==> src/rtl/wash_actuator_if.sv <==
// Bundle of command strobes, sensor inputs and actuator drives between the
// wash-program processor side and the actuator driver.
`timescale 1ns/1ps
interface wash_actuator_if;
    logic ctrl_fill;
    logic ctrl_release;
    logic ctrl_forward;
    logic ctrl_reverse;
    logic water_full;
    logic fault_clr;
    logic valve_in;
    logic valve_out;
    logic motor_fwd;
    logic motor_rev;
    logic fault;

    // Command/sensor side: drives requests, observes actuators.
    modport master (
        output ctrl_fill, ctrl_release, ctrl_forward, ctrl_reverse,
        output water_full, fault_clr,
        input  valve_in, valve_out, motor_fwd, motor_rev, fault
    );

    // Driver side: consumes requests, drives actuators.
    modport slave (
        input  ctrl_fill, ctrl_release, ctrl_forward, ctrl_reverse,
        input  water_full, fault_clr,
        output valve_in, valve_out, motor_fwd, motor_rev, fault
    );
endinterface

==> src/rtl/wash_actuator_driver.sv <==
// Wash actuator driver: turns processor strobes into valve and motor drives
// with motor dead time, valve switch-over gap, fill cutoff on the level
// sensor and a sticky fault on conflicting commands. All drives registered.
`timescale 1ns/1ps
module wash_actuator_driver #(
    parameter int unsigned DEAD_TIME = 4,
    parameter int unsigned VALVE_GAP = 2,
    parameter int unsigned CNT_WIDTH = 8
) (
    input  logic           clk,
    input  logic           rst_n,
    wash_actuator_if.slave bus
);

    typedef enum logic [1:0] {M_IDLE, M_FWD, M_REV, M_DEAD} motor_state_t;
    typedef enum logic [1:0] {V_IDLE, V_FILL, V_DRAIN, V_GAP} valve_state_t;

    // Counters hold "remaining cycles minus one", so the wait is exactly N.
    localparam logic [CNT_WIDTH-1:0] DEAD_LOAD = CNT_WIDTH'(DEAD_TIME - 1);
    localparam logic [CNT_WIDTH-1:0] GAP_LOAD  = CNT_WIDTH'(VALVE_GAP - 1);
    localparam logic [CNT_WIDTH-1:0] CNT_ONE   = CNT_WIDTH'(1);

    motor_state_t         m_state_q, m_state_d;
    valve_state_t         v_state_q, v_state_d;
    logic [CNT_WIDTH-1:0] m_cnt_q, m_cnt_d;
    logic [CNT_WIDTH-1:0] v_cnt_q, v_cnt_d;
    logic                 fault_q, fault_d;
    logic                 motor_fwd_q, motor_rev_q;
    logic                 valve_in_q, valve_out_q;

    logic conflict;
    logic fwd_req, rev_req, fill_req, drn_req, fill_ok;

    // Request qualification and sticky fault next state (set wins over clear).
    always_comb begin
        conflict = (bus.ctrl_fill & bus.ctrl_release) |
                   (bus.ctrl_forward & bus.ctrl_reverse);
        fwd_req  = bus.ctrl_forward & ~bus.ctrl_reverse & ~fault_q;
        rev_req  = bus.ctrl_reverse & ~bus.ctrl_forward & ~fault_q;
        fill_req = bus.ctrl_fill & ~bus.ctrl_release & ~fault_q;
        drn_req  = bus.ctrl_release & ~bus.ctrl_fill & ~fault_q;
        fill_ok  = fill_req & ~bus.water_full;
        fault_d  = fault_q;
        if (conflict) begin
            fault_d = 1'b1;
        end else if (bus.fault_clr) begin
            fault_d = 1'b0;
        end
    end

    // Motor FSM: any stop or reversal passes through a DEAD_TIME off window.
    always_comb begin
        m_state_d = m_state_q;
        m_cnt_d   = m_cnt_q;
        unique case (m_state_q)
            M_IDLE: begin
                if (fwd_req) begin
                    m_state_d = M_FWD;
                end else if (rev_req) begin
                    m_state_d = M_REV;
                end
            end
            M_FWD: begin
                if (!fwd_req) begin
                    m_state_d = M_DEAD;
                    m_cnt_d   = DEAD_LOAD;
                end
            end
            M_REV: begin
                if (!rev_req) begin
                    m_state_d = M_DEAD;
                    m_cnt_d   = DEAD_LOAD;
                end
            end
            M_DEAD: begin
                if (m_cnt_q != '0) begin
                    m_cnt_d = m_cnt_q - CNT_ONE;
                end else if (fwd_req) begin
                    m_state_d = M_FWD;
                end else if (rev_req) begin
                    m_state_d = M_REV;
                end else begin
                    m_state_d = M_IDLE;
                end
            end
            default: m_state_d = M_IDLE;
        endcase
    end

    // Valve FSM: fill is cut off by the level sensor; any close opens a gap.
    always_comb begin
        v_state_d = v_state_q;
        v_cnt_d   = v_cnt_q;
        unique case (v_state_q)
            V_IDLE: begin
                if (fill_ok) begin
                    v_state_d = V_FILL;
                end else if (drn_req) begin
                    v_state_d = V_DRAIN;
                end
            end
            V_FILL: begin
                if (!fill_ok) begin
                    v_state_d = V_GAP;
                    v_cnt_d   = GAP_LOAD;
                end
            end
            V_DRAIN: begin
                if (!drn_req) begin
                    v_state_d = V_GAP;
                    v_cnt_d   = GAP_LOAD;
                end
            end
            V_GAP: begin
                if (v_cnt_q != '0) begin
                    v_cnt_d = v_cnt_q - CNT_ONE;
                end else if (fill_ok) begin
                    v_state_d = V_FILL;
                end else if (drn_req) begin
                    v_state_d = V_DRAIN;
                end else begin
                    v_state_d = V_IDLE;
                end
            end
            default: v_state_d = V_IDLE;
        endcase
    end

    // State, counters, fault and registered actuator drives.
    always_ff @(posedge clk) begin
        if (!rst_n) begin
            m_state_q   <= M_IDLE;
            v_state_q   <= V_IDLE;
            m_cnt_q     <= '0;
            v_cnt_q     <= '0;
            fault_q     <= 1'b0;
            motor_fwd_q <= 1'b0;
            motor_rev_q <= 1'b0;
            valve_in_q  <= 1'b0;
            valve_out_q <= 1'b0;
        end else begin
            m_state_q   <= m_state_d;
            v_state_q   <= v_state_d;
            m_cnt_q     <= m_cnt_d;
            v_cnt_q     <= v_cnt_d;
            fault_q     <= fault_d;
            motor_fwd_q <= (m_state_d == M_FWD);
            motor_rev_q <= (m_state_d == M_REV);
            valve_in_q  <= (v_state_d == V_FILL);
            valve_out_q <= (v_state_d == V_DRAIN);
        end
    end

    assign bus.motor_fwd = motor_fwd_q;
    assign bus.motor_rev = motor_rev_q;
    assign bus.valve_in  = valve_in_q;
    assign bus.valve_out = valve_out_q;
    assign bus.fault     = fault_q;

endmodule

==> src/flat_wrapper.sv <==
// flat-port wrapper written by rule: the top's interface ports become plain ports
module wash_actuator_driver_flat 
#(
    parameter int unsigned DEAD_TIME = 4,
    parameter int unsigned VALVE_GAP = 2,
    parameter int unsigned CNT_WIDTH = 8
)
  (clk, rst_n, bus_ctrl_fill, bus_ctrl_release, bus_ctrl_forward, bus_ctrl_reverse, bus_water_full, bus_fault_clr, bus_valve_in, bus_valve_out, bus_motor_fwd, bus_motor_rev, bus_fault);
  wash_actuator_if bus_i ();
  input  logic clk;
  input  logic rst_n;
  input wire logic [$bits(bus_i.ctrl_fill)-1:0] bus_ctrl_fill;
  input wire logic [$bits(bus_i.ctrl_release)-1:0] bus_ctrl_release;
  input wire logic [$bits(bus_i.ctrl_forward)-1:0] bus_ctrl_forward;
  input wire logic [$bits(bus_i.ctrl_reverse)-1:0] bus_ctrl_reverse;
  input wire logic [$bits(bus_i.water_full)-1:0] bus_water_full;
  input wire logic [$bits(bus_i.fault_clr)-1:0] bus_fault_clr;
  output wire logic [$bits(bus_i.valve_in)-1:0] bus_valve_in;
  output wire logic [$bits(bus_i.valve_out)-1:0] bus_valve_out;
  output wire logic [$bits(bus_i.motor_fwd)-1:0] bus_motor_fwd;
  output wire logic [$bits(bus_i.motor_rev)-1:0] bus_motor_rev;
  output wire logic [$bits(bus_i.fault)-1:0] bus_fault;
  assign bus_i.ctrl_fill = bus_ctrl_fill;
  assign bus_i.ctrl_release = bus_ctrl_release;
  assign bus_i.ctrl_forward = bus_ctrl_forward;
  assign bus_i.ctrl_reverse = bus_ctrl_reverse;
  assign bus_i.water_full = bus_water_full;
  assign bus_i.fault_clr = bus_fault_clr;
  assign bus_valve_in = bus_i.valve_in;
  assign bus_valve_out = bus_i.valve_out;
  assign bus_motor_fwd = bus_i.motor_fwd;
  assign bus_motor_rev = bus_i.motor_rev;
  assign bus_fault = bus_i.fault;
  wash_actuator_driver #(.DEAD_TIME(DEAD_TIME), .VALVE_GAP(VALVE_GAP), .CNT_WIDTH(CNT_WIDTH)) u_core (.clk(clk), .rst_n(rst_n), .bus(bus_i));
endmodule
==> config.mk <==
export PLATFORM = ihp-sg13g2
export DESIGN_NAME = wash_actuator_driver_flat
export DESIGN_NICKNAME = d
export VERILOG_FILES = /design/src/rtl/wash_actuator_if.sv /design/src/rtl/wash_actuator_driver.sv /design/src/flat_wrapper.sv
export SDC_FILE = /design/constraint.sdc
export NUM_CORES = 1
export LEC_CHECK = 0
export ABC_AREA = 1
export BUFFER_PORTS_ARGS = -buffer_cell sg13g2_buf_2
export CAP_MARGIN = 10
export CORE_UTILIZATION = 50
export CTS_CLUSTER_SIZE = 7
export DETAILED_ROUTE_END_ITERATION = 7
export PLACE_DENSITY_LB_ADDON = 0.2
export SLEW_MARGIN = 20
export SYNTH_ARGS = -nofsm -noshare
export SYNTH_HDL_FRONTEND = slang
export SYNTH_SLANG_ARGS = --single-unit
==> constraint.sdc <==
create_clock -name clk -period 3.4 [get_ports clk]
set_input_delay 0.17 -clock clk [delete_from_list [all_inputs] [get_ports clk]]
set_output_delay 0.17 -clock clk [all_outputs]
set_load 0.005 [all_outputs]
# --- Word-level counts from Yosys, hierarchy flattened ---
# Index checks and enable logic that the tools add are counted.
word_totals:
  inputBits: 8
  elab_cells: 80
  ff_bits: 25
  out_inout_bits: 5
op_classes:
  bitwise_logic: 18
  n_addsub: 2
  n_eq_ne: 16
  reduce_logical: 9
  n_mux: 26
ops:
  columns: ["operator", "count"]
  rows:
  - ["$mux 8", 6]
  - ["$pmux 8 s3", 2]
  - ["$mux 2", 14]
  - ["$pmux 2 s4", 2]
  - ["$reduce_bool 8->1", 2]
  - ["$sub 8x1->8 const B", 2]
  - ["$eq 2x2->1 const B", 6]
  - ["$and 1x1->1", 11]
  - ["$eq 2x1->1 const B", 4]
  - ["$ne 2x2->1 const B", 4]
  - ["$reduce_and 4->1", 2]
  - ["$not 1->1", 6]
  - ["$reduce_bool 3->1", 2]
  - ["$logic_not 2->1", 2]
  - ["$ne 2x1->1 const B", 2]
  - ["$mux 1", 2]
  - ["$reduce_bool 2->1", 1]
  - ["$or 1x1->1", 1]

# --- Longest topological paths before layout ---
# Gate-level depths: netlist of run 1.
logic_depth:
  ltp_word: 8
  depth_mapped: 8
  ltp_nobuf: 8

# --- Worst setup path before layout of run 1 ---
# No wires, ideal clock.
synth_timing:
  path_kind: "reg2reg"
  start: "register u_core.v_cnt_q[1]"
  end: "register u_core.v_cnt_q[5]"
  t_required_ns: 3.282
  setup_ns: 0.118
  synth_period_minus_slack_ns: 1.188
  setup_slack_ns: 2.212
  path_stages_with_launch: 9
  path_buffers: 0
  t_arrival_ns: 1.071
  path_cell_list: "dfrbpq_1 nor2_2 nand4_1 nor3_2 nand3_1 nand2_2 inv_4 nor2_2 nor2_1"
synth_between:
  elab_chain_cells: 3
  word_cells_on_any_way: 6
  cone_classes: "1 x add/sub; 1 x eq/ne; 2 x mux; 2 x reduce/logical"
synth_rtl:
  columns: ["element", "line_no", "source"]
  rows:
  - ["start, declared", "wash_actuator_driver.sv:26", "logic [CNT_WIDTH-1:0] v_cnt_q, v_cnt_d;"]
  - ["start signal, assigned", "wash_actuator_driver.sv:145", "v_cnt_q <= v_cnt_d;"]
  - ["$sub 8x1->8 / $reduce_bool 8->1 (equally long branches)", "wash_actuator_driver.sv:116, wash_actuator_driver.sv:115", null]
  - ["$mux 8 / $ne 2x1->1 (equally long branches)", null, null]
  - ["$pmux 8 s3 / $reduce_and 4->1 (equally long branches)", null, null]
# Parallel ways exist; a longest one is shown, timed or not. The select of a mux whose other input is x is not followed.
# A chain may end at the register's enable or synchronous reset.

# --- Final worst setup path of run 1 ---
layout_timing:
  start: "register u_core.m_cnt_q[0]"
  end: "register u_core.m_cnt_q[3]"
layout_between:
  elab_chain_cells: 3
  word_cells_on_any_way: 6
  cone_classes: "1 x add/sub; 1 x eq/ne; 2 x mux; 2 x reduce/logical"
layout_rtl:
  columns: ["element", "line_no", "source"]
  rows:
  - ["start, declared", "wash_actuator_driver.sv:25", "logic [CNT_WIDTH-1:0] m_cnt_q, m_cnt_d;"]
  - ["start signal, assigned", "wash_actuator_driver.sv:144", "m_cnt_q <= m_cnt_d;"]
  - ["$sub 8x1->8 / $reduce_bool 8->1 (equally long branches)", "wash_actuator_driver.sv:77, wash_actuator_driver.sv:76", null]
  - ["$mux 8 / $ne 2x1->1 (equally long branches)", null, null]
  - ["$pmux 8 s3 / $reduce_and 4->1 (equally long branches)", null, null]
# Parallel ways exist; a longest one is shown, timed or not. The select of a mux whose other input is x is not followed.

==> results of run 1 <==
-- synthesized netlist by cell type (all sizes together) --
| cell type | instances | area share (%) |
|---|---|---|
| nor2 | 23 | 7.2 |
| o21ai | 5 | 1.7 |
| nand4 | 6 | 2.5 |
| tiehi | 1 | 0.28 |
| nor3 | 4 | 1.9 |
| buf | 3 | 0.83 |
| nand2b | 5 | 1.7 |
| nor4 | 1 | 0.42 |
| a21oi | 20 | 6.9 |
| xnor2 | 2 | 1.1 |
| nand3 | 22 | 7.6 |
| a22oi | 1 | 0.41 |
| inv | 27 | 5.8 |
| and3 | 1 | 0.49 |
| a21o | 1 | 0.49 |
| nor2b | 2 | 0.69 |
| dfrbpq | 25 | 47 |
| nand2 | 46 | 13 |
-- sequential cells by signal (all words and copies together) (netlist names) --
signal,count
u_core.bus.fault,1
u_core.bus.motor_fwd,1
u_core.bus.motor_rev,1
u_core.bus.valve_in,1
u_core.bus.valve_out,1
u_core.m_cnt_q,8
u_core.m_state_q,2
u_core.v_cnt_q,8
u_core.v_state_q,2
-- worst max-delay path, delay by kind of cell (launching register included) --
family	cells	cell delay (ns)
compound gates	1	0.08
flops	1	0.20
simple gates	6	1.12
-- area by class of cell --
cell class	count	area (µm²)
inverters	27	152
tie cells	25	181
clock buffers	5	72.6
clock inverters	3	16.3
flip-flops and latches	25	1220
repair buffers	15	131
fillers	271	1910
multi-input cells	139	1210
-- path summary, 6_finish.rpt --
check	startpoint	to	slack [ns]	cells past startpoint
setup / recovery	u_core.m_cnt_q[0]$_SDFFE_PN0P_	u_core.m_cnt_q[3]$_SDFFE_PN0P_	1.86	7
hold / removal	rst_n	u_core.v_cnt_q[7]$_SDFFE_PN0P_	0.15	3
setup reg to reg	u_core.m_cnt_q[0]$_SDFFE_PN0P_	u_core.m_cnt_q[3]$_SDFFE_PN0P_	1.86	7
hold reg to reg	u_core.v_cnt_q[7]$_SDFFE_PN0P_	u_core.v_cnt_q[7]$_SDFFE_PN0P_	0.27	2
-- routing by layer --
| metal | track usage [%] | up-vias |
|---|---|---|
| Metal5 | 0 | - |
| Metal3 | 8.53 | 27 |
| Metal1 | - | 715 |
| Metal2 | 13.2 | 555 |
| Metal4 | 0 | 0 |
-- cells by family after synthesis --
| logic type | Yosys count |
|---|---|
| simple gates | 110 |
| buf+inv | 30 |
| compound gates | 27 |
| flops | 25 |
| xor+xnor | 2 |
| other cells | 1 |
-- where the power goes --
part	switching (W)	internal (W)	total (W)
sequential	0.0000164	0.000439	0.000456
combinational	0.0000922	0.0000536	0.000146
clock	0.0000651	0.0000570	0.000122
total	0.000174	0.000550	0.000724
-- through the flow --
step | worst slack [ns] | cells | power (W) | hold WS, ns
4_1_cts | 1.87 | 239 | 0.000726 | 0.146
3_5_place_dp | 1.90 | 231 | 0.000604 | 0.263
3_3_place_gp | 1.96 | 231 | 0.000598 | 0.269
6_report | 1.86 | 239 | 0.000724 | 0.153
2_1_floorplan | 2.21 | 219 | 0.000568 | 0.249
5_1_grt | 1.66 | 239 | 0.000761 | 0.153
==> metrics.csv, run 1 <==
metric,value,unit
outcome,"complete, no violations",
ys_types,22,
mostFrequentLayoutCells,"nand2_1, inv_1, dfrbpq_1, tiehi, nand3_1",
clockRootBuffer,buf_4,
fp.dieW,107,µm
critPathRequiredTime,3.47,ns
finalCritPeriodShare,45.3,%
antenna_cells,0,
antenna_found_initial,0,
cts_sinks,25,
post-cts-setup-buffers,0,
stdcell_area,0.00299,mm²
grt_pass1_wl,6820,µm
mostFrequentLayoutCell,nand2_1,
slowest_stage,nand3_1,
leakagePower,128,nW
dp_hpwl,3090,µm
nets,246,
cp.arrival,1.61,ns
syn_avg_cell_area,13.4,µm²
fin_util,61.0,%
ys_ff_latch,25,
hold_buffers,0,
cts_buffers,5,
power.density,242,mW/mm²
drv_fanout,0,
synth_comb_area_leader,simple AND/OR/NAND/NOR gates,
cts_buffer_depth,2,
synth_area,0.00262,mm²
syn_inst,195,
die_h,107,µm
yosysSeqAreaShare,46.8,%
fmax,0.650,GHz
synth_mux_area_share,0,%
routedWlPerCell,16.8,µm
routedLengthmetal2,2080,µm
drt.antenna.violating_nets,0,
nWellTaps,0,
drv_cap,0,
rsz0062_at_grt,no,
fin_worst_skew,0.00322,ns
dr.max_layer_used,Metal4,
hold_path.class,in2reg,
ys_warn_count,1,
placedInstanceArea,0.00290,mm²
synth_xor_area_share,1.11,%
cpPeakStageDelay,0.32,ns
vdd_ir_drop_max,2230,µV
worst_pin_slew,0.313,ns
hold_viol_final,0,
cts_max_level,2,
core_area,0.00490,mm²
die_area,0.0115,mm²
gr-usage-all-layers,5.30,%
overflow,0,
grt_pass1_vias,1290,
wl_metal4,150,µm
grt_max_degree,9,
dr.pass1.iters,4,
endpoint_kind,register,
setup_violations,0,
crit_chain,"nor2_1, nand4_1, nor3_2, nand3_1, nand2_2, nand2_1, a21oi_1",
slew-limit-headroom,87.5,%
start_kind,register,
slew_viol_final,0,
drive_above_1_share,11.7,%
clk_pin_slew,0.05,ns
path_max_fanout,7,
gp_congestion,0.436,
setup_tns,0,ns
first_iter_violations,52,
synth-simple-area-share,35.6,%
row_count,18,
synth_compound_area_share,9.56,%
drt-total-wl,4020,µm
via_per_inst,5.43,
vias,1297,
crit_type,reg2reg,
initial_core_util,53.4,%
final.min_clock_period,1.54,ns
ios,13,
cts_resized,0,
areaGrowthSynthToFinish,14.2,%
dr_wl_metal3,1780,µm
cts_tree,built,
drc,0,
clock_latency,0.20,ns
numPortBuffers,12,
Power figures use the tool's default switching activity.
==> run 2, diff against run 1 <==
==> constraint.sdc (replaced) <==
create_clock -name clk -period 1.29 [get_ports clk]
set_input_delay 0.0645 -clock clk [delete_from_list [all_inputs] [get_ports clk]]
set_output_delay 0.0645 -clock clk [all_outputs]
set_load 0.005 [all_outputs]
==> metrics.csv, run 2 (synthesized netlist as in run 1, its figures left out) <==
metric,value,unit,change
drc,0,,unchanged
crit_chain,"nor2_2, nand4_1, nor3_2, nand3_1, buf_1, nand3_1, a21oi_1",,"was nor2_1, nand4_1, nor3_2, nand3_1, nand2_2, nand2_1, a21oi_1"
core_area,0.00490,mm²,unchanged
stdcell_area,0.00309,mm²,was 0.00299 mm²
dr.pass1.iters,4,,unchanged
outcome,"complete, no violations",,unchanged
slowest_stage,dfrbpq_1,,was nand3_1
power.density,632,mW/mm²,was 242 mW/mm²
critPathRequiredTime,1.36,ns,was 3.47 ns
grt_max_degree,9,,unchanged
slew_viol_final,0,,unchanged
worst_pin_slew,0.339,ns,was 0.313 ns
drive_above_1_share,12.8,%,was 11.7%
hold_path.class,in2reg,,unchanged
areaGrowthSynthToFinish,17.9,%,was 14.2%
cpPeakStageDelay,0.22,ns,was 0.32 ns
clockRootBuffer,buf_4,,unchanged
nets,257,,was 246
start_kind,register,,unchanged
initial_core_util,53.4,%,unchanged
routedWlPerCell,16.7,µm,was 16.8 µm
seq_area,0.00122,mm²,unchanged
setup_tns,0,ns,unchanged
antenna_cells,0,,unchanged
slew-limit-headroom,86.5,%,was 87.5%
crit_top_cell,nand3_1,,
finalCritPeriodShare,89.2,%,was 45.3%
mostFrequentLayoutCell,nand2_1,,unchanged
final.min_clock_period,1.15,ns,was 1.54 ns
hold_viol_final,0,,unchanged
clk_pin_slew,0.05,ns,about the same
cts_tree,built,,unchanged
finalWorstSetupSlack,0.139,ns,was 1.86 ns
overflow,0,,unchanged
clock_latency,0.19,ns,was 0.20 ns
drt.antenna.violating_nets,0,,unchanged
rsz0062_at_grt,no,,unchanged
numPortBuffers,12,,unchanged
crit_type,reg2reg,,unchanged
gp_congestion,0.436,,unchanged
nWellTaps,0,,unchanged
cts_max_level,2,,unchanged
mostFrequentLayoutCells,"nand2_1, inv_1, dfrbpq_1, tiehi, nand3_1",,unchanged
antenna_found_initial,0,,unchanged
die_h,107,µm,unchanged
placedInstanceArea,0.00294,mm²,was 0.00290 mm²
cts_buffers,5,,unchanged
row_count,18,,unchanged
die_area,0.0115,mm²,unchanged
dp_hpwl,3200,µm,was 3090 µm
fmax,0.869,GHz,was 0.650 GHz
setup_violations,0,,unchanged
dp_slack,0.0128,ns,was 1.90 ns
first_iter_violations,51,,was 52
vdd_ir_drop_max,12300,µV,was 2230 µV
nFillCells,269,,was 271
drv_fanout,0,,unchanged
reg_top3,"u_core.m_cnt_q x8, u_core.v_cnt_q x8",,unchanged
gr-usage-all-layers,5.45,%,was 5.30%
grt_pass1_wl,6970,µm,was 6820 µm
fin_worst_skew,0.00603,ns,was 0.00322 ns
vias,1313,,"was 1,297"
fp.dieW,107,µm,unchanged
path_max_fanout,6,,was 7
cp.arrival,1.22,ns,was 1.61 ns
grt_pass1_vias,1252,,"was 1,290"
ios,13,,unchanged
cts_sinks,25,,unchanged
hold_buffers,0,,unchanged
via_per_inst,5.25,,was 5.43
endpoint_kind,register,,unchanged
drt-total-wl,4170,µm,was 4020 µm
multi_input_area,0.00122,mm²,was 0.00121 mm²
drv_cap,0,,unchanged
cts_buffer_depth,2,,unchanged
leakagePower,123,nW,was 128 nW
## run 2: per-stage QoR
step	util [%]	instances	power, W	hold WS [ns]
floorplan	-	219	0.00150	0.163
global placement	60.0	236	0.00158	0.247
detailed placement	60.0	236	0.00161	0.251
CTS	62.1	245	0.00193	0.0364
global route	63.0	250	0.00206	0.0391
finish	63.0	250	0.00195	0.0412
## run 2: what timing repair did
action | CTS | global route
setup endpoints to repair | 1 | 11
setup buffers | 1 | 5
pin swaps | 1 | 5
resized for setup | 0 | 2
## run 2: power breakdown
part / internal (W) / total [W] / switching (W)
clock network: 0.000150 / 0.000323 / 0.000173
logic: 0.000171 / 0.000423 / 0.000252
registers: 0.00116 / 0.00120 / 0.0000460
## run 2: final cells by class
cell class              count  area share, %
clock inverters             3          0.529
flip-flops and latches     25           39.7
tie cells                  25           5.88
inverters                  27           4.94
clock buffers               5           2.35
repair buffers             26           7.11
multi-input cells         139           39.5
## run 2: path summary, 6_finish.rpt
check                                                     from                              to  slack [ns]  cells past startpoint
worst max-delay path            u_core.m_cnt_q[0]$_SDFFE_PN0P_  u_core.m_cnt_q[1]$_SDFFE_PN0P_        0.14                      7
worst min-delay path                                     rst_n  u_core.v_cnt_q[6]$_SDFFE_PN0P_        0.04                      3
worst max register to register  u_core.m_cnt_q[0]$_SDFFE_PN0P_  u_core.m_cnt_q[1]$_SDFFE_PN0P_        0.14                      7
worst min register to register  u_core.v_cnt_q[7]$_SDFFE_PN0P_  u_core.v_cnt_q[7]$_SDFFE_PN0P_        0.28                      2
## run 2: worst max-delay path: cells and delay by family, from the launching register on
family | cells | cell delay [ns]
DFF | 1 | 0.22
AOI/OAI and AO/OA | 1 | 0.06
buffers and inverters | 1 | 0.15
and+or+nand+nor | 5 | 0.58
## run 2: per-layer routing
layer	wire length, µm	up-vias	track usage, %
Metal1	-	733	-
Metal2	2230	556	14.4
Metal5	0	-	0
Metal4	122	0	0
Metal3	1810	24	8.21
==> run 3, diff against run 2 <==
--- a/config.mk
+++ b/config.mk
@@ -6,11 +6,11 @@
 export NUM_CORES = 1
 export LEC_CHECK = 0
 export ABC_AREA = 1
-export BUFFER_PORTS_ARGS = -buffer_cell sg13g2_buf_2
 export CAP_MARGIN = 10
 export CORE_UTILIZATION = 50
 export CTS_CLUSTER_SIZE = 7
 export DETAILED_ROUTE_END_ITERATION = 7
+export DONT_BUFFER_PORTS = 1
 export PLACE_DENSITY_LB_ADDON = 0.2
 export SLEW_MARGIN = 20
 export SYNTH_ARGS = -nofsm -noshare
==> metrics.csv, run 3 (synthesized netlist as in run 1, its figures left out) <==
metric,value,unit,change
cts_max_level,2,,unchanged
finalCritPeriodShare,91.9,%,was 89.2%
clockRootBuffer,buf_4,,unchanged
row_count,18,,unchanged
cts_buffer_depth,2,,unchanged
multi_input_area,0.00122,mm²,unchanged
mostFrequentLayoutCells,"nand2_1, inv_1, dfrbpq_1, tiehi, nand3_1",,unchanged
cp.arrival,1.26,ns,was 1.22 ns
initial_core_util,53.4,%,unchanged
fin_util,61.5,%,was 63.0%
overflow,0,,unchanged
drv_fanout,0,,unchanged
reg_top3,"u_core.m_cnt_q x8, u_core.v_cnt_q x8",,unchanged
fin_worst_skew,0.00515,ns,was 0.00603 ns
drv_cap,0,,unchanged
drt-total-wl,4210,µm,was 4170 µm
crit_type,reg2reg,,unchanged
gr-usage-all-layers,5.41,%,was 5.45%
via_per_inst,5.45,,was 5.25
setup_violations,0,,unchanged
die_h,107,µm,unchanged
hold_path.class,in2reg,,unchanged
grt_max_degree,12,,was 9
start_kind,register,,unchanged
dr.max_layer_used,Metal4,,unchanged
routedWlPerCell,17.6,µm,was 16.7 µm
drive_above_1_share,7.95,%,was 12.8%
first_iter_violations,63,,was 51
nFillCells,254,,was 269
seq_area,0.00122,mm²,unchanged
worst_pin_slew,0.296,ns,was 0.339 ns
nWellTaps,0,,unchanged
drt.antenna.violating_nets,0,,unchanged
vias,1303,,"was 1,313"
cts_sinks,25,,unchanged
mostFrequentLayoutCell,nand2_1,,unchanged
clock_latency,0.19,ns,about the same
dp_hpwl,3270,µm,was 3200 µm
slew-limit-headroom,88.2,%,was 86.5%
setup_tns,0,ns,unchanged
wl_metal4,139,µm,was 122 µm
numPortBuffers,0,,was 12
ios,13,,unchanged
critPathRequiredTime,1.36,ns,about the same
nets,246,,was 257
areaGrowthSynthToFinish,15.0,%,was 17.9%
path_max_fanout,6,,unchanged
core_area,0.00490,mm²,unchanged
outcome,"complete, no violations",,unchanged
routedLengthmetal2,2270,µm,was 2230 µm
leakagePower,130,nW,was 123 nW
cts_tree,built,,unchanged
antenna_found_initial,0,,unchanged
antenna_cells,0,,unchanged
gp_congestion,0.436,,unchanged
fmax,0.844,GHz,was 0.869 GHz
slew_viol_final,0,,unchanged
dr_wl_metal3,1800,µm,was 1810 µm
dr.pass1.iters,4,,unchanged
fp.dieW,107,µm,unchanged
grt_pass1_vias,1204,,"was 1,252"
power.density,641,mW/mm²,was 632 mW/mm²
clk_pin_slew,0.05,ns,about the same
final.min_clock_period,1.19,ns,was 1.15 ns
vdd_ir_drop_max,10200,µV,"was 12,300 µV"
endpoint_kind,register,,unchanged
drc,0,,unchanged
hold_viol_final,0,,unchanged
die_area,0.0115,mm²,unchanged
grt_pass1_wl,6940,µm,was 6970 µm
cts_buffers,5,,unchanged
whs,0.0112,ns,was 0.0412 ns
[run 3: cell count changes in the layout (fill, tap and decap cells not counted)]
cell	change
buf_2	-13
buf_1	-1
dlygate4sd3_1	+3
[run 3: report_power, final]
part	switching [W]	internal, W
Combinational	0.000244	0.000151
Sequential	0.0000488	0.00116
Clock	0.000177	0.000151
[run 3: final cells by class]
cell class | instances | area share [%]
repair buffers | 15 | 4.76
flip-flops and latches | 25 | 40.7
tie cells | 25 | 6.02
clock inverters | 3 | 0.542
multi-input cells | 139 | 40.5
clock buffers | 5 | 2.41
inverters | 27 | 5.06
[run 3: path summary, 6_finish.rpt]
path                                                startpoint                             end  slack, ns  cells after the start
worst max-delay path            u_core.m_cnt_q[0]$_SDFFE_PN0P_  u_core.m_cnt_q[4]$_SDFFE_PN0P_       0.10                      7
worst min-delay path                                     rst_n  u_core.m_state_q[1]$_SDFF_PN0_       0.01                      2
worst max register to register  u_core.m_cnt_q[0]$_SDFFE_PN0P_  u_core.m_cnt_q[4]$_SDFFE_PN0P_       0.10                      7
worst min register to register  u_core.v_cnt_q[7]$_SDFFE_PN0P_  u_core.v_cnt_q[7]$_SDFFE_PN0P_       0.28                      2
[run 3: critical path, stage by stage (launching register included)]
cell,delay (ns)
dfrbpq_1,0.21
nor2_2,0.10
nand4_1,0.18
nor3_2,0.14
nand3_1,0.15
buf_1,0.15
nand3_1,0.06
a21oi_1,0.07
[run 3: through the flow]
| step | std cells | power, W | cell area [µm²] | setup WS [ns] |
|---|---|---|---|---|
| after floorplan | 219 | 0.00150 | 2790 | 0.102 |
| after global placement | 224 | 0.00157 | 2830 | 0.0993 |
| after detailed placement | 224 | 0.00159 | 2830 | 0.0453 |
| after CTS | 235 | 0.00192 | 2970 | 0.0248 |
| after global routing | 239 | 0.00203 | 3010 | -0.00918 |
| final | 239 | 0.00193 | 3010 | 0.105 |
[run 3: routing by layer]
| metal | GRT usage [%] | up-vias |
|---|---|---|
| Metal5 | 0 | - |
| Metal4 | 0 | 0 |
| Metal3 | 7.62 | 29 |
| Metal2 | 14.9 | 561 |
| Metal1 | - | 713 |
[run 3: what timing repair did]
item	CTS	global route
setup buffers	0	3
endpoints found under the hold margin	14	0
gates resized for setup	0	2
hold buffers	3	0
endpoints found under the setup margin	0	15
